==> src/rtl/popcount_expander_pkg.sv <==
// Shared definitions for the popcount expander: default frame length,
// count-width helper and the FSM state encoding.
package popcount_expander_pkg;

  localparam int N_DEFAULT = 5;

  // Width needed to hold a count in 0..n
  function automatic int count_width(input int n);
    return $clog2(n + 1);
  endfunction

  typedef enum logic {
    IDLE = 1'b0,
    EMIT = 1'b1
  } state_t;

endpackage

==> src/rtl/popcount_expander_idx.sv <==
// Bit-index counter for the expander frame. Produces the frame position
// used for the ones/zeros compare and the last-bit marker.
// Optional feature macro: POPCOUNT_EXPANDER_ROTATE_EN adds a rotation offset
// that advances once per completed frame, so the ones move cyclically.
module popcount_expander_idx
  import popcount_expander_pkg::*;
#(
  parameter int N  = N_DEFAULT,
  parameter int CW = count_width(N)
) (
  input  logic          clk,
  input  logic          rst,
  input  logic          inc,
  input  logic          clr,
  output logic [CW-1:0] pos,
  output logic          last
);

  localparam logic [CW-1:0] LAST_IDX = CW'(N - 1);

  logic [CW-1:0] idx;

  assign last = (idx == LAST_IDX);

  // Index advances per accepted beat and wraps to 0 after the last bit
  always_ff @(posedge clk or posedge rst) begin
    if (rst) begin
      idx <= '0;
    end else if (clr) begin
      idx <= '0;
    end else if (inc) begin
      idx <= last ? '0 : idx + 1'b1;
    end
  end

`ifdef POPCOUNT_EXPANDER_ROTATE_EN
  logic [CW-1:0] rot;
  logic [CW:0]   pos_sum;

  // Rotation offset moves by one position after every completed frame
  always_ff @(posedge clk or posedge rst) begin
    if (rst) begin
      rot <= '0;
    end else if (inc && last) begin
      rot <= (rot == LAST_IDX) ? '0 : rot + 1'b1;
    end
  end

  // pos = (idx + N - rot) mod N; the sum stays below 2N so one subtract suffices
  assign pos_sum = {1'b0, idx} + (CW+1)'(N) - {1'b0, rot};
  assign pos     = (pos_sum >= (CW+1)'(N)) ? CW'(pos_sum - (CW+1)'(N)) : CW'(pos_sum);
`else
  assign pos = idx;
`endif

endmodule

==> src/rtl/popcount_expander.sv <==
// Count-to-frame expander: accepts a count 0..N and serialises an N-bit
// frame holding exactly min(count, N) ones, index 0 first. Counts above N
// saturate and raise a sticky flag. A new count may be taken on the
// accepted last beat so frames run back to back.
// Optional feature macro: POPCOUNT_EXPANDER_ROTATE_EN (rotating ones position).
module popcount_expander
  import popcount_expander_pkg::*;
#(
  parameter int N  = N_DEFAULT,
  parameter int CW = count_width(N)
) (
  input  logic          clk,
  input  logic          rst,
  input  logic          in_valid,
  output logic          in_ready,
  input  logic [CW-1:0] in_count,
  output logic          out_valid,
  input  logic          out_ready,
  output logic          out_bit,
  output logic          out_last,
  output logic          sat_flag
);

  localparam logic [CW-1:0] N_CNT = CW'(N);

  state_t        state;
  logic [CW-1:0] cnt;
  logic [CW-1:0] pos;
  logic          last;
  logic          accept;
  logic          beat;
  logic          over;

  assign out_valid = (state == EMIT);
  assign beat      = out_valid && out_ready;
  assign out_last  = out_valid && last;
  assign out_bit   = out_valid && (pos < cnt);
  assign over      = (in_count > N_CNT);

  // Ready in IDLE, or on the last beat being accepted; held low during reset
  assign in_ready = !rst && ((state == IDLE) || (beat && last));
  assign accept   = in_valid && in_ready;

  popcount_expander_idx #(
    .N  (N),
    .CW (CW)
  ) u_idx (
    .clk  (clk),
    .rst  (rst),
    .inc  (beat),
    .clr  (accept),
    .pos  (pos),
    .last (last)
  );

  // FSM, saturating count latch and sticky saturation flag
  always_ff @(posedge clk or posedge rst) begin
    if (rst) begin
      state    <= IDLE;
      cnt      <= '0;
      sat_flag <= 1'b0;
    end else if (accept) begin
      state <= EMIT;
      cnt   <= over ? N_CNT : in_count;
      if (over) begin
        sat_flag <= 1'b1;
      end
    end else if (beat && last) begin
      state <= IDLE;
    end
  end

endmodule

==> config.mk <==
export PLATFORM = asap7
export DESIGN_NAME = popcount_expander
export DESIGN_NICKNAME = d
export VERILOG_FILES = /design/src/rtl/popcount_expander_pkg.sv /design/src/rtl/popcount_expander_idx.sv /design/src/rtl/popcount_expander.sv
export SDC_FILE = /design/constraint.sdc
export NUM_CORES = 1
export LEC_CHECK = 0
export ABC_AREA = 1
export BUFFER_PORTS_ARGS = -buffer_cell BUFx4_ASAP7_75t_R
export CAP_MARGIN = 15
export CORE_MARGIN = 1
export CORE_UTILIZATION = 49
export CORNER = TC
export CTS_CLUSTER_SIZE = 16
export DETAILED_ROUTE_END_ITERATION = 10
export GPL_TIMING_DRIVEN = 0
export PLACE_DENSITY_LB_ADDON = 0.15
export SYNTH_ARGS = -nofsm -noshare
export SYNTH_HDL_FRONTEND = slang
export SYNTH_HIERARCHICAL = 1
export SYNTH_MINIMUM_KEEP_SIZE = 0
export SYNTH_SLANG_ARGS = --single-unit
==> constraint.sdc <==
# times in ps, capacitances in fF
create_clock -name clk -period 298 [get_ports clk]
set_clock_uncertainty 10 [all_clocks]
set_input_delay 59.6 -clock clk [delete_from_list [all_inputs] [get_ports clk]]
set_output_delay 59.6 -clock clk [all_outputs]
set_load 0.5 [all_outputs]
==> asap7_excerpts/config.mk <==
# Excerpt of asap7/config.mk
# The design's config.mk overrides what is set with ?=.
export DONT_USE_CELLS          = *x1p*_ASAP7* *xp*_ASAP7*
export DONT_USE_CELLS          += SDF* ICG*
export MIN_ROUTING_LAYER       ?= M2
export MIN_CLK_ROUTING_LAYER   ?= M4
export MAX_ROUTING_LAYER       ?= M7
==> asap7_excerpts/tech.lef <==
# Excerpt of asap7/lef/asap7_tech_1x_201209.lef
LAYER M2
  TYPE ROUTING ;
  DIRECTION HORIZONTAL ;
  WIDTH 0.018 ;
  PITCH 0.045 0.036 ;
END M2
LAYER M3
  TYPE ROUTING ;
  DIRECTION VERTICAL ;
  PITCH 0.036 ;
  WIDTH 0.018 ;
END M3
LAYER M4
  TYPE ROUTING ;
  DIRECTION HORIZONTAL ;
  PITCH 0.048 ;
  WIDTH 0.024 ;
END M4
LAYER M5
  TYPE ROUTING ;
  DIRECTION VERTICAL ;
  PITCH 0.048 ;
  WIDTH 0.024 ;
END M5
LAYER M6
  TYPE ROUTING ;
  DIRECTION HORIZONTAL ;
  PITCH 0.064 ;
  WIDTH 0.032 ;
END M6
LAYER M7
  TYPE ROUTING ;
  DIRECTION VERTICAL ;
  PITCH 0.064 ;
  WIDTH 0.032 ;
  TYPE ROUTING ;
  DIRECTION VERTICAL ;
END M7
# Excerpt of asap7/lef/asap7sc7p5t_28_R_1x_220121a.lef
SITE asap7sc7p5t
  CLASS CORE ;
  SIZE 0.054 BY 0.270 ;
END asap7sc7p5t
==> asap7_excerpts/setRC.tcl <==
# Excerpt of asap7/setRC.tcl
# kohm/um and fF/um, for estimates until the routed wires are extracted.
set_layer_rc -layer M2 -resistance 4.62311E-02 -capacitance 1.84542E-01
set_layer_rc -layer M3 -resistance 3.63251E-02 -capacitance 1.53955E-01
set_layer_rc -layer M4 -resistance 2.03083E-02 -capacitance 1.89434E-01
set_layer_rc -layer M5 -resistance 1.93005E-02 -capacitance 1.71593E-01
set_layer_rc -layer M6 -resistance 1.18619E-02 -capacitance 1.76146E-01
set_layer_rc -layer M7 -resistance 1.25311E-02 -capacitance 1.47030E-01
set_wire_rc -signal -resistance 3.23151E-02 -capacitance 1.73323E-01
set_wire_rc -clock -resistance 5.13971E-02 -capacitance 1.44549E-01
==> asap7_excerpts/cells.lib <==
/* An excerpt, not the whole library; the values are those that the flow read. Cells: for some kinds
   of gate, the type with the most total area after synthesis of the first run. Some cells of the
   worst setup path after layout of the first run are included. Delay tables are given for some arcs
   of that path, cut to the rows and columns near its slews and loads. The other tables are samples,
   cut to their first index points. All files have the units and conditions of the first. Other
   cells, attributes and tables are omitted. */
/* asap7/lib/NLDM/asap7sc7p5t_AO_RVT_TT_nldm_211120.lib.gz */
library (asap7sc7p5t_AO_RVT_TT_nldm_211120) {
  delay_model : table_lookup;
  capacitive_load_unit (1,ff);
  leakage_power_unit : "1pW";
  time_unit : "1ps";
  voltage_unit : "1V";
  nom_temperature : 25;
  nom_voltage : 0.7;
  operating_conditions (PVT_0P7V_25C) {
    process : 1;
    temperature : 25;
    voltage : 0.7;
  }
  lu_table_template (delay_template_7x7_x1) {
    variable_1 : input_net_transition;
    variable_2 : total_output_net_capacitance;
  }
  power_lut_template (power_template_7x7_x1) {
    variable_1 : input_transition_time;
    variable_2 : total_output_net_capacitance;
  }
  cell (AOI21x1_ASAP7_75t_R) {
    area : 0.11664;
    leakage_power () {
      value : 126.959;
    }
    pin (Y) {
      direction : output;
      function : "(!A1 * !B) + (!A2 * !B)";
      timing () {
        related_pin : "A1";
        timing_sense : negative_unate;
        timing_type : combinational;
        cell_rise (delay_template_7x7_x1) {
          index_1 ("5, 10, 20");
          index_2 ("0.72, 1.44");
          values ( \
            "9.76198, 12.7172", \
            "11.0027, 13.9756", \
            "13.1862, 16.4899" \
          );
        }
      }
      internal_power () {
        related_pin : "B";
        when : "(!A1 * !A2)";
        rise_power (power_template_7x7_x1) {
          index_1 ("5, 10, 20");
          index_2 ("0.36, 0.72");
          values ( \
            "0.253657, 0.257604", \
            "0.247912, 0.252821", \
            "0.24765, 0.247589" \
          );
        }
      }
    }
    pin (A1) {
      direction : input;
      capacitance : 1.11252;
    }
    pin (A2) {
      direction : input;
      capacitance : 0.963289;
    }
    pin (B) {
      direction : input;
      capacitance : 1.13437;
    }
  }
}
/* asap7/lib/NLDM/asap7sc7p5t_INVBUF_RVT_TT_nldm_220122.lib.gz */
library (asap7sc7p5t_INVBUF_RVT_TT_nldm_211120) {
  lu_table_template (delay_template_7x7_x1) {
    variable_1 : input_net_transition;
    variable_2 : total_output_net_capacitance;
  }
  cell (BUFx4f_ASAP7_75t_R) {
    area : 0.11664;
    pin (Y) {
      direction : output;
      function : "A";
      timing () {
        related_pin : "A";
        timing_sense : positive_unate;
        timing_type : combinational;
        cell_rise (delay_template_7x7_x1) {
          index_1 ("10, 20");
          index_2 ("2.88, 5.76, 11.52");
          values ( \
            "18.1406, 21.4667, 27.5154", \
            "21.4466, 24.7324, 30.7449" \
          );
        }
      }
    }
    pin (A) {
      direction : input;
      capacitance : 1.00419;
    }
  }
  cell (INVx1_ASAP7_75t_R) {
    area : 0.04374;
    leakage_power () {
      value : 51.1588;
    }
    pin (Y) {
      direction : output;
      function : "!A";
    }
    pin (A) {
      direction : input;
      capacitance : 0.619928;
    }
  }
  cell (INVx3_ASAP7_75t_R) {
    area : 0.0729;
    pin (Y) {
      direction : output;
      function : "!A";
      timing () {
        related_pin : "A";
        timing_sense : negative_unate;
        timing_type : combinational;
        cell_fall (delay_template_7x7_x1) {
          index_1 ("5, 10, 20");
          index_2 ("1.44, 2.88");
          values ( \
            "5.02483, 6.60537", \
            "6.43062, 8.34563", \
            "8.38607, 10.9878" \
          );
        }
      }
    }
    pin (A) {
      direction : input;
      capacitance : 1.76686;
    }
  }
}
/* asap7/lib/NLDM/asap7sc7p5t_OA_RVT_TT_nldm_211120.lib.gz */
library (asap7sc7p5t_OA_RVT_TT_nldm_211120) {
  cell (OAI21x1_ASAP7_75t_R) {
    area : 0.11664;
    leakage_power () {
      value : 140.085;
    }
    pin (Y) {
      direction : output;
      function : "(!A1 * !A2) + (!B)";
    }
    pin (A1) {
      direction : input;
      capacitance : 1.1124;
    }
    pin (A2) {
      direction : input;
      capacitance : 0.952497;
    }
    pin (B) {
      direction : input;
      capacitance : 1.25069;
    }
  }
}
/* asap7/lib/NLDM/asap7sc7p5t_SEQ_RVT_TT_nldm_220123.lib */
library (asap7sc7p5t_SEQ_RVT_TT_nldm_220123) {
  lu_table_template (delay_template_7x7) {
    variable_1 : input_net_transition;
    variable_2 : total_output_net_capacitance;
  }
  power_lut_template (passive_power_template_7x1) {
    variable_1 : input_transition_time;
  }
  cell (DFFASRHQNx1_ASAP7_75t_R) {
    area : 0.37908;
    leakage_power () {
      value : 288.555;
    }
    pin (QN) {
      direction : output;
      function : "IQN";
      timing () {
        related_pin : "CLK";
        timing_sense : non_unate;
        timing_type : rising_edge;
        cell_rise (delay_template_7x7) {
          index_1 ("10, 20");
          index_2 ("0.72, 1.44, 2.88");
          values ( \
            "53.0107, 58.1956, 66.7304", \
            "56.3661, 61.5683, 70.0939" \
          );
        }
      }
    }
    pin (CLK) {
      direction : input;
      capacitance : 0.462899;
      internal_power () {
        when : "(!D * !RESETN * !SETN * !QN)";
        rise_power (passive_power_template_7x1) {
          index_1 ("5, 10");
          values ( \
            "0.267014, 0.264108" \
          );
        }
      }
    }
    pin (D) {
      direction : input;
      capacitance : 0.561679;
    }
    pin (RESETN) {
      direction : input;
      capacitance : 0.73979;
    }
    pin (SETN) {
      direction : input;
      capacitance : 1.07945;
    }
    ff (IQN,IQNN) {
      clear : "!SETN";
      clocked_on : "CLK";
      next_state : "!D";
      preset : "!RESETN";
    }
  }
}
/* asap7/lib/NLDM/asap7sc7p5t_SIMPLE_RVT_TT_nldm_211120.lib.gz */
library (asap7sc7p5t_SIMPLE_RVT_TT_nldm_211120) {
  lu_table_template (delay_template_7x7_x1) {
    variable_1 : input_net_transition;
    variable_2 : total_output_net_capacitance;
  }
  cell (AND2x2_ASAP7_75t_R) {
    area : 0.08748;
    pin (Y) {
      direction : output;
      function : "(A * B)";
      timing () {
        related_pin : "B";
        timing_sense : positive_unate;
        timing_type : combinational;
        cell_fall (delay_template_7x7_x1) {
          index_1 ("5, 10, 20");
          index_2 ("1.44, 2.88");
          values ( \
            "19.0076, 22.1021", \
            "20.6979, 23.8095", \
            "24.3725, 27.4639" \
          );
        }
      }
    }
    pin (A) {
      direction : input;
      capacitance : 0.483326;
    }
    pin (B) {
      direction : input;
      capacitance : 0.526322;
    }
  }
  cell (OR3x1_ASAP7_75t_R) {
    area : 0.08748;
    pin (Y) {
      direction : output;
      function : "(A) + (B) + (C)";
      timing () {
        related_pin : "C";
        timing_sense : positive_unate;
        timing_type : combinational;
        cell_fall (delay_template_7x7_x1) {
          index_1 ("5, 10");
          index_2 ("0.72, 1.44, 2.88");
          values ( \
            "27.9606, 31.5357, 37.4773", \
            "29.074, 32.6708, 38.621" \
          );
        }
      }
    }
    pin (A) {
      direction : input;
      capacitance : 0.591509;
    }
    pin (B) {
      direction : input;
      capacitance : 0.553062;
    }
    pin (C) {
      direction : input;
      capacitance : 0.553348;
    }
  }
}
=== Word level (Yosys, flattened, before mapping) ===
Index checks and enable logic that the tools add are counted.

* Register bits: 8
* Word-level logic and storage cells: 26

* Add/sub/neg operators: 1
* Order comparisons: 2
* Eq/ne operators: 1
* Muxes and demuxes: 6
* Bitwise gates (word level): 1
* Reductions and logical operators: 11

{| class="wikitable"
|+ Operators with widths
! kind !! count
|-
| 2-to-1 mux 3 bit || 4
|-
| logical AND 1 bit || 6
|-
| nonzero test 2 bit || 2
|-
| adder 3 x 1 -> 3 bit, second input constant || 1
|-
| == test 3 bit, second input constant || 1
|-
| > comparator 3 bit, second input constant || 1
|-
| < comparator 3 bit || 1
|-
| 2-to-1 mux 1 bit || 2
|-
| AND reduction 2 bit || 1
|-
| zero test 1 bit || 1
|-
| logical OR 1 bit || 1
|-
| inverter 1 bit || 1
|}

=== Depth between registers and ports, before layout ===
Gate-level depths: netlist of the first run.

* Depth after elaboration: 6
* Gate-level depth with buffers: 9

=== Modules after synthesis ===
Netlist of the first run, hierarchy kept.

{| class="wikitable"
|+ Modules (own cells, without submodules)
! module !! instances !! cells each !! area each (um2) !! sequential area each (um2)
|-
| popcount_expander || 1 || 44 || 5.453 || 1.895
|-
| popcount_expander_idx || 1 || 27 || 3.558 || 1.137
|}

=== Least setup slack after synthesis of the first run ===
OpenSTA, ideal clock, no wires.

* Path type: reg-to-reg
* From: register u_idx.idx[0] (netlist: u_idx/pos[0])
* To: register u_idx.idx[0] (netlist: u_idx/pos[0])
* Arrival time: 283.8 ps
* Setup slack: -20.6 ps
* Cell stages (with the launch flop): 10
* Cells stage by stage: DFFASRHQNx1 > NAND2x2 > NOR2x2 > NAND2x1 > AOI21x1 > NAND2x2 > INVx1 > INVx1 > AOI21x1 > NOR3x2

* Word-level cells in the longest chain between the ends: 6
* Elaborated cells between the ends (all ways): 10
* Those cells by class: add/sub (1); eq/ne (1); mux (3); reduce/logical (5)

{| class="wikitable"
|+ Ends and longest elaborated chain
! what !! RTL line !! text
|-
| from (decl) || popcount_expander_idx.sv:21 || <nowiki>logic [CW-1:0] idx;</nowiki>
|-
| from (signal assigned) || popcount_expander_idx.sv:32 || <nowiki>idx <= last ? '0 : idx + 1'b1;</nowiki>
|-
| == test 3 bit (*) || popcount_expander_idx.sv:23 || <nowiki>assign last = (idx == LAST_IDX);</nowiki>
|-
| named net last || popcount_expander.sv:29 || <nowiki>logic last;</nowiki>
|-
| logical AND 1 bit (*) || popcount_expander.sv:41 || <nowiki>assign in_ready = !rst && ((state == IDLE) || (beat && last));</nowiki>
|-
| logical OR 1 bit (*) || popcount_expander.sv:41 ||
|-
| logical AND 1 bit (*) || popcount_expander.sv:41 ||
|-
| named net in_ready || popcount_expander.sv:15 || <nowiki>output logic in_ready,</nowiki>
|-
| logical AND 1 bit (*) || popcount_expander.sv:42 || <nowiki>assign accept = in_valid && in_ready;</nowiki>
|-
| named net accept || popcount_expander.sv:30 || <nowiki>logic accept;</nowiki>
|-
| 2-to-1 mux 3 bit / nonzero test 2 bit (equally long branches) || -- ||
|}

Mark *: on every way through the listed nets, which the timed path passes. The rest lies on a longest branch. The select of a mux whose other input is x is not followed.
A chain may end at the register's enable or synchronous reset.

=== Final worst setup path of the first run ===
* From: register u_idx.idx[1] (netlist: u_idx/pos[1])
* To: output port out_bit

* Word-level cells in the longest chain between the ends: 2

{| class="wikitable"
|+ Ends and longest elaborated chain
! what !! RTL line !! text
|-
| < comparator 3 bit || popcount_expander.sv:37 || <nowiki>assign out_bit = out_valid && (pos < cnt);</nowiki>
|-
| logical AND 1 bit || popcount_expander.sv:37 ||
|-
| to (decl) || popcount_expander.sv:19 || <nowiki>output logic out_bit,</nowiki>
|}

Every way passes these cells.

=== Cells and area after synthesis of the first run, for the excerpt's cell types ===
{| class="wikitable"
|+ Cells by type
! cell type !! count !! total area (um2)
|-
| DFFASRHQNx1 || 8 || 3.033
|-
| AOI21x1 || 8 || 0.933
|-
| OAI21x1 || 7 || 0.816
|-
| INVx1 || 14 || 0.612
|-
| AND2x2 || 4 || 0.350
|-
| OR3x1 || 2 || 0.175
|-
| types not in the excerpt (11) || 28 || 3.091
|-
| all cells || 71 || 9.010
|}

=== Cell delays on the worst setup path of the routed design of the first run ===
With extracted wires. A load is pins plus wire; the timer also models wire resistance, so a delay can differ from the table's value at that load.

* Path type: reg-to-output
* Clock arrival at the launching flip-flop: 36.7 ps

{| class="wikitable"
|+ Arcs
! cell type !! timing arc !! edges !! wire delay to the input (ps) !! slew at the input (ps) !! fanout !! load (fF) !! arc delay (ps)
|-
| DFFASRHQNx1 || CLK->QN || rise->rise || 0.0 || 14.4 || 2 || 2.78 || 67.5
|-
| BUFx3 || A->Y || rise->rise || 0.1 || 38.7 || 3 || 3.46 || 28.4
|-
| INVx3 || A->Y || rise->fall || 0.6 || 15.7 || 2 || 1.35 || 7.4
|-
| AND2x2 || B->Y || fall->fall || 0.1 || 7.3 || 1 || 0.59 || 17.9
|-
| OR3x1 || C->Y || fall->fall || 0.0 || 7.7 || 1 || 1.19 || 30.9
|-
| AOI21x1 || A1->Y || fall->rise || 0.1 || 15.4 || 1 || 1.05 || 13.6
|-
| BUFx4f || A->Y || rise->rise || 0.1 || 17.2 || 1 || 0.59 || 17.9
|}

* Arrival time: 221.3 ps
* Data required time: 228.4 ps
* Setup slack: 7.1 ps

==> results_dict.tcl, run 1 <==
set metrics [dict create \
    fin_crit_sh 0.976 \
    start_kind "flop" \
    critPathKind "flop to primary output" \
    place_hpwl_um 117 \
    wirelength_um 138 \
    cts-root-buf "BUFx2" \
    synth_async_sr_flop_share 1.00 \
    finalHoldViolations 0 \
    irDropWorstVdd_mv 4.51 \
    avgSynthCellArea_um2 0.127 \
    drive_above_1_share 0.392 \
    clkTransAtPathRegs_ps 14 \
    max_slew.worst_pin.slew_ps 73.1 \
    multi_input_area_um2 4.88 \
    ioPinCount 12 \
    slew_headroom 0.772 \
    clk_path_buf_depth 2 \
    hp-class "input port to asynchronous set/reset pin" \
    synthCells 71 \
    htreeDepth 1 \
    placed_cells 117 \
    antenna_cells 0 \
    syn_to_final_growth_pct 34.0 \
    vias 617 \
    wl_per_cell_um 1.09 \
    fillers 101 \
    fp.dieH_um 6.29 \
    fin_crit_ps 291 \
    cp.required_ps 228 \
    final_nets 106 \
    fin_cells 127 \
    maxSlewViolCount 0 \
    synth_seq_area_share 0.337 \
    ys_seq_elements 8 \
    ys_top_cells_by_area "DFFASRHQNx1 34%, AOI21x1 10%, OAI21x1 9.1%" \
    clock-sinks 8 \
    postCtsHoldBufs 0 \
    die_x_um 6.29 \
    cts_buffers 3 \
    synth_top_area_cell "DFFASRHQNx1" \
    core.rowCount 15 \
    final_antenna_net_count 0 \
    cp-end-kind "primary output" \
    power_density_nw_per_um2 18600 \
    core_area_um2 17.1 \
    status "completed" \
    syn-cell-area_um2 9.01 \
    synth_ff_type "DFFASRHQNx1" \
    grt_usage 0.0498 \
    die_area_um2 39.5 \
    max_freq_mhz 3440 \
    grt_pass1_vias 626 \
    holdWs_ps 22.1 \
    drt_iter0_markers 20 \
    vias_per_cell 4.86 \
    synth_top_area_share 0.337 \
    drv_cap 0 \
    remaining_drc_errors 0 \
    critPathMaxFanout 3 \
    cts_tree "built" \
    clk_latency_ps 37 \
    setup_violations 0 \
    overflow 0 \
    first_pass_iters 2 \
    grt_pass1_wl_um 254 \
    arrival_ps 221 \
    yosysUniqueCellTypes 17 \
    regArea_um2 3.03 \
    p_leak_uw 0.00850 \
    yosys_warnings 33 \
    io_buffers 10 \
    routabilityCongestion 0.499 \
    start_util 0.528 \
    grt_max_degree 7 \
]
-- flip-flops by register name (all words and copies together) (netlist names) --
signal and flops:
cnt 3, sat_flag 1, out_valid 1, u_idx/pos 3
-- stage by stage --
stage	util	total power, uW	setup TNS, ps	instance area (um2)	setup slack [ps]
3_5_place_dp	0.657	186	-80.9	11.2	-28.3
3_3_place_gp	0.657	185	-67.5	11.2	-23.3
5_1_grt	0.708	235	-1.40	12.1	-1.40
2_1_floorplan	-	163	-10.3	9.32	-5.49
6_report	0.708	224	0	12.1	7.10
4_1_cts	0.691	217	0	11.8	0.393
-- logic make-up (layout without fill, tap and decap cells) --
family	count (synthesis)	count (layout)	synth area share
flops	8	8	0.337
other cells	2	8	0.00971
simple gates	26	26	0.332
compound gates	16	16	0.210
buf+inv	19	39	0.112
-- what timing repair did --
item | CTS | global route
setup endpoints to repair | 5 | 1
resized for setup | 1 | 1
setup buffers | 4 | 3
pin swaps | 1 | 2
-- final cells by class --
cell class | count | share of cell area
Multi-Input combinational cell | 42 | 0.405
Sequential cell | 8 | 0.251
Timing Repair Buffer | 17 | 0.136
Inverter | 18 | 0.0821
Tap cell | 30 | 0.0725
Tie cell | 8 | 0.0290
Clock buffer | 3 | 0.0181
Buffer | 1 | 0.00604
-- synth_stat cells, types with 3 or more instances --
cell type	n
AND2x2	4
AOI21x1	8
DFFASRHQNx1	8
INVx1	14
NAND2x1	7
NAND2x2	3
NAND3x1	3
NOR2x1	4
OAI21x1	7
-- cell usage in the layout (no fill, tap or decap), drive strengths merged --
cell type,instances
BUF,21
INV,18
NAND2,10
AOI21,8
DFFASRHQN,8
TIEHI,8
OAI21,7
NOR2,6
AND2,4
NAND3,3
OR3,2
OA22,1
NOR3,1
-- critical path, stage by stage (launching register included) --
cell	delay (ps)
DFFASRHQNx1	68
BUFx3	28
INVx3	7
AND2x2	18
OR3x1	31
AOI21x1	14
BUFx4f	18
-- metal layers --
layer / GRT usage / routed length [um]
M5: 0.0306 / 5
M2: 0.0975 / 50
M7: 0 / 0
M4: 0.0206 / 11
M6: 0 / 0
M3: 0.0962 / 70
-- path summary, 6_finish.rpt --
| check | from | end | slack (ps) | cells past startpoint |
|---|---|---|---|---|
| max | u_idx/pos[1] | out_bit | 7 | 6 |
| min | rst | u_idx/pos[0] | 22 | 2 |
| max reg2reg | u_idx/pos[0] | u_idx/pos[1] | 18 | 10 |
| min reg2reg | sat_flag | sat_flag | 46 | 1 |
| max in group asynchronous | rst | cnt[1] | 231 | 2 |
| min in group clk | in_count[1] | sat_flag | 43 | 3 |
-- power breakdown --
group | total, uW | switching, uW | leakage (uW) | internal, uW
clock | 20.1 | 9.86 | 0.000205 | 10.3
sequential | 66.8 | 17.0 | 0.00140 | 49.8
combinational | 137 | 72.2 | 0.00690 | 65.1
Note: power is estimated with default switching activity, not from simulation.
==> inputs of run 2 (changes only) <==
- CORE_ASPECT_RATIO: default -> 1.25
- CORE_UTILIZATION: 49 -> 42
- PLACE_DENSITY_LB_ADDON: 0.15 -> 0.12
- SLEW_MARGIN: default -> 15
==> run 2 against run 1 <==
  * Global-route usage decreased by 0.55 points
  * Cell count increased by 3.9%
  * Wire length decreased by 1.4%
  * Final area increased by 1.2%
  * Power decreased by 0.23%
  * Via count decreased by 3.9%
  * Worst hold slack got worse by 0.52 ps
  * Largest cell class unchanged
  * Maximum frequency decreased by 0.33%
  * Non-clock buffer count decreased by 1
  * Largest power group unchanged
==> results_dict.tcl, run 2 (same netlist as run 1, synthesis figures left out) <==
set metrics [dict create \
    status "completed" \
    first_pass_iters 2 \
    clkPwrFrac 0.094 \
    final_antenna_net_count 0 \
    multi_input_area_um2 4.94 \
    cts_tree "built" \
    p_leak_uw 0.00848 \
    grt_max_degree 7 \
    finalHoldViolations 0 \
    core_area_um2 19.9 \
    layout.cells.most_common_list "12 x INVx1, 9 x BUFx4, 8 x AOI21x1, 8 x DFFASRHQNx1, 8 x TIEHIx1" \
    die_area_um2 44.1 \
    postCtsHoldBufs 0 \
    overflow 0 \
    p_total_uw 224 \
    wirelength_um 136 \
    final_nets 105 \
    fin_crit_ps 292 \
    finalInstanceArea_um2 12.2 \
    grt_pass1_vias 611 \
    clk_latency_ps 37 \
    drt_iter0_markers 20 \
    pwr-share-comb 0.605 \
    critPathMaxStageDelay_ps 70 \
    die_x_um 6.14 \
    vias 593 \
    crit_path_top_delay_cell "DFFASRHQNx1" \
    remaining_drc_errors 0 \
    intPower_uw 124 \
    start_util 0.452 \
    power_density_nw_per_um2 18300 \
    switching_share 0.444 \
    rsz0062_at_grt "true" \
    holdWs_ps 21.6 \
    irDropWorstVdd_mv 5.16 \
    clock-sinks 8 \
    slew_headroom 0.769 \
    hp-class "input port to asynchronous set/reset pin" \
    core.rowCount 18 \
    tns_ps 0 \
    maxSlewViolCount 0 \
    cp.required_ps 228 \
    syn_to_final_growth_pct 35.6 \
    route.m4.wl_um 7 \
    place_hpwl_um 119 \
    routabilityCongestion 0.504 \
    clkTransAtPathRegs_ps 17 \
    wl_per_cell_um 1.03 \
    drv_cap 0 \
    grt_pass1_wl_um 238 \
    critPathKind "flop to primary output" \
    crit_chain "BUFx3 > INVx3 > AND2x4 > OR3x1 > AOI21x1 > BUFx4f" \
    regArea_um2 3.03 \
    antenna_cells 0 \
    htreeDepth 1 \
    max_slew.worst_pin.slew_ps 74.1 \
    fp.dieH_um 7.18 \
    fillers 125 \
    arrival_ps 222 \
    max_freq_mhz 3430 \
    io_buffers 10 \
    critPathMaxFanout 2 \
    route.m3.wl_um 77 \
    vias_per_cell 4.49 \
    ioPinCount 12 \
    wl_m2_um 43 \
    cp-end-kind "primary output" \
    clk_path_buf_depth 2 \
    fin_crit_sh 0.979 \
    placed_area_um2 11.4 \
    p_seq_frac 0.301 \
    setup_violations 0 \
    switching_power_uw 99.2 \
    start_kind "flop" \
    grt_usage 0.0443 \
    drive_above_1_share 0.385 \
    final_common_cell "INVx1" \
    cts-root-buf "BUFx2" \
    cts_buffers 3 \
]
==> run 2: changes by cell type in the layout (fill, tap and decap cells not counted) <==
cell    change
AND2x2      -1
AND2x4      +1
BUFx3       -1
==> run 2: final cells by class <==
cell class                 instances  area share
buffer                             1     0.00597
clock buffer                       3      0.0179
inverter                          18      0.0811
multi-input combinational         42       0.405
sequential                         8       0.248
tap                               36      0.0859
tie                                8      0.0286
timing repair buffer              16       0.128
==> run 2: timing repair <==
action | 4_1_cts | 5_1_grt
endpoints found under the setup margin | 6 | 2
pin swaps | 1 | 2
setup buffers | 5 | 1
resized for setup | 1 | 2
hold endpoints to repair | 0 | 0
==> run 2: power groups by stage <==
stage / clock, uW / sequential [uW] / combinational, uW
2_1_floorplan: 0 / 70.8 / 92.0
5_1_grt: 22.6 / 68.2 / 143
3_3_place_gp: 0 / 73.1 / 112
4_1_cts: 21.6 / 67.0 / 132
3_5_place_dp: 0 / 73.1 / 113
6_report: 21.0 / 67.3 / 135
==> run 2: worst paths after layout <==
path	from	end	slack [ps]	cells after the start
min reg2reg	sat_flag	sat_flag	45	1
min	rst	u_idx/pos[0]	22	2
max in group asynchronous	rst	cnt[0]	230	2
min in group clk	in_count[1]	sat_flag	42	3
max reg2reg	u_idx/pos[1]	u_idx/pos[2]	15	10
max	u_idx/pos[1]	out_bit	6	6
==> run 2: per-stage QoR <==
stage | util | setup slack [ps] | instances
3_3_place_gp | 0.571 | -23.2 | 123
5_1_grt | 0.613 | -0.718 | 132
3_5_place_dp | 0.571 | -24.4 | 123
6_report | 0.613 | 6.14 | 132
4_1_cts | 0.605 | 0.437 | 131
2_1_floorplan | - | -5.49 | 77
==> run 2: critical path, delay by kind of cell (launching register included) <==
kind	cells	cell delay [ps]
buf+inv	3	53
compound gates	1	14
simple gates	2	47
flops	1	70
==> run 2: metal layers <==
metal | vias to the layer above | global-route usage | part of all wire
M7 | - | 0 | 0
M4 | 10 | 0.0221 | 0.051
M3 | 14 | 0.0971 | 0.57
M6 | 0 | 0 | 0
M1 | 256 | - | -
M2 | 313 | 0.0725 | 0.32
M5 | 0 | 0.0238 | 0.059
==> inputs of run 3 (changes only) <==
- ABC_AREA: 1 -> default
- CORE_ASPECT_RATIO: 1.25 -> default
==> run 3 against run 2 <==
  * The flow now finishes with violations (setup timing)
  * Maximum frequency is 3.6% lower
  * First-iteration DRC count is 100% lower
  * Critical path depth is 1 lower
  * Highest routed layer unchanged
==> results_dict.tcl, run 3 <==
set metrics [dict create \
    ys_seq_elements 8 \
    routabilityCongestion 0.479 \
    regArea_um2 3.03 \
    die_x_um 6.13 \
    finalHoldViolations 0 \
    synth_seq_area_share 0.423 \
    first_pass_iters 1 \
    avgSynthCellArea_um2 0.133 \
    failed_checks "setup timing" \
    overflow 0 \
    slew_headroom 0.844 \
    crit_family "flip-flops" \
    final_nets 87 \
    drt_iter0_markers 0 \
    clk_latency_ps 37 \
    core_area_um2 16.6 \
    hp-class "input port to asynchronous set/reset pin" \
    yosys_warnings 33 \
    cp-end-kind "primary output" \
    remaining_drc_errors 0 \
    rsz0062_at_grt "true" \
    layout.cells.most_common_list "10 x BUFx4, 9 x INVx1, 8 x DFFASRHQNx1, 8 x TIEHIx1" \
    multi_input_area_um2 3.41 \
    synth_top_area_cell "DFFASRHQNx1" \
    final_common_cell "BUFx4" \
    drive_above_1_share 0.513 \
    p_total_uw 195 \
    die_area_um2 37.6 \
    fillers 98 \
    cts-root-buf "BUFx2" \
    io_buffers 11 \
    grt_usage 0.0435 \
    fin_crit_ps 303 \
    clkTransAtPathRegs_ps 15 \
    synth_async_sr_flop_share 1.00 \
    p_leak_uw 0.00714 \
    clock-sinks 8 \
    synth_top_area_share 0.423 \
    syn_to_final_growth_pct 39.6 \
    antenna_cells 0 \
    final_antenna_net_count 0 \
    max_freq_mhz 3300 \
    crit_path_top_delay_cell "DFFASRHQNx1" \
    fp.dieH_um 6.13 \
    clk_path_buf_depth 2 \
    synth_ff_type "DFFASRHQNx1" \
    critPathMaxStageDelay_ps 73 \
    max_slew.worst_pin.slew_ps 49.8 \
    vias 549 \
    yosysUniqueCellTypes 22 \
    status "finished, violations left" \
    irDropWorstVdd_mv 4.39 \
    path_buf_inv 2 \
    core.rowCount 15 \
    grt_pass1_wl_um 197 \
    critPathKind "flop to primary output" \
    critPathMaxFanout 5 \
    fin_crit_sh 1.02 \
    place_hpwl_um 92.2 \
    syn-cell-area_um2 7.17 \
    postCtsHoldBufs 0 \
    drv_cap 0 \
    start_util 0.432 \
    wl_per_cell_um 1.04 \
    cp.required_ps 228 \
    htreeDepth 1 \
    wirelength_um 112 \
    vias_per_cell 5.08 \
    grt_pass1_vias 512 \
    synthCells 54 \
    maxSlewViolCount 0 \
    synth_common_cells "9 x INVx1, 8 x DFFASRHQNx1, 4 x AND2x2, 4 x OA21x2" \
    synth.most_common_cell "INVx1" \
    cts_buffers 3 \
    crit_chain "INVx2 > OR3x1 > OA211x2 > AOI211x1 > BUFx4f" \
    ys_top_cells_by_area "DFFASRHQNx1 42%, OA21x2 5.7%, INVx1 5.5%" \
    setup_ws_ps -4.74 \
    ioPinCount 12 \
    grt_max_degree 8 \
    start_kind "flop" \
    power_density_nw_per_um2 19500 \
    setup_violations 1 \
    cts_tree "built" \
    holdWs_ps 27.0 \
    arrival_ps 233 \
]
## run 3: cell families after synthesis
group,after synthesis,share of synthesized area
other cells,2,0.0122
flops,8,0.423
compound gates,14,0.213
simple gates,17,0.262
buf+inv,13,0.0894
## run 3: through the flow
stage	setup slack [ps]	setup TNS [ps]	instances	utilization	instance area [um2]
after floorplan	52.2	0	60	-	7.44
after global placement	30.8	0	101	0.568	9.43
after detailed placement	30.5	0	101	0.568	9.43
after CTS	-5.24	-5.24	106	0.592	9.84
after global routing	-12.6	-12.6	108	0.603	10.0
final	-4.74	-4.74	108	0.603	10.0
## run 3: path summary, 6_finish.rpt
path	from	endpoint	slack [ps]	cells past startpoint
worst max-delay path	u_idx/pos[1]	out_bit	-5	5
worst min-delay path	rst	u_idx/pos[2]	27	2
worst max register to register	u_idx/pos[2]	cnt[1]	40	6
worst min register to register	cnt[1]	cnt[1]	47	1
max in group asynchronous	rst	cnt[1]	226	2
min in group clk	in_valid	out_valid	41	2
## run 3: layout make-up
| cell class | instances | area share |
|---|---|---|
| inverter | 13 | 0.0640 |
| timing repair buffer | 15 | 0.148 |
| multi-input combinational | 31 | 0.341 |
| tie | 8 | 0.0349 |
| clock buffer | 3 | 0.0218 |
| sequential | 8 | 0.303 |
| tap | 30 | 0.0873 |
## run 3: report_power, final
| part | internal, uW | switching [uW] | total (uW) |
|---|---|---|---|
| clock network | 10.3 | 9.90 | 20.2 |
| registers | 53.9 | 15.0 | 68.9 |
| logic | 64.6 | 41.8 | 106 |
| total | 129 | 66.7 | 195 |
## run 3: per-layer routing
metal,vias up,wire [um],GRT usage
M3,30,51,0.0800
M5,0,3,0.0231
M7,-,0,0
M2,293,40,0.0842
M4,6,17,0.0296
M6,0,0,0
M1,220,-,-
## run 3: what timing repair did
item,4_1_cts,5_1_grt
setup buffers,2,2
endpoints found under the setup margin,2,2
resized for setup,1,0
pin swaps,1,2
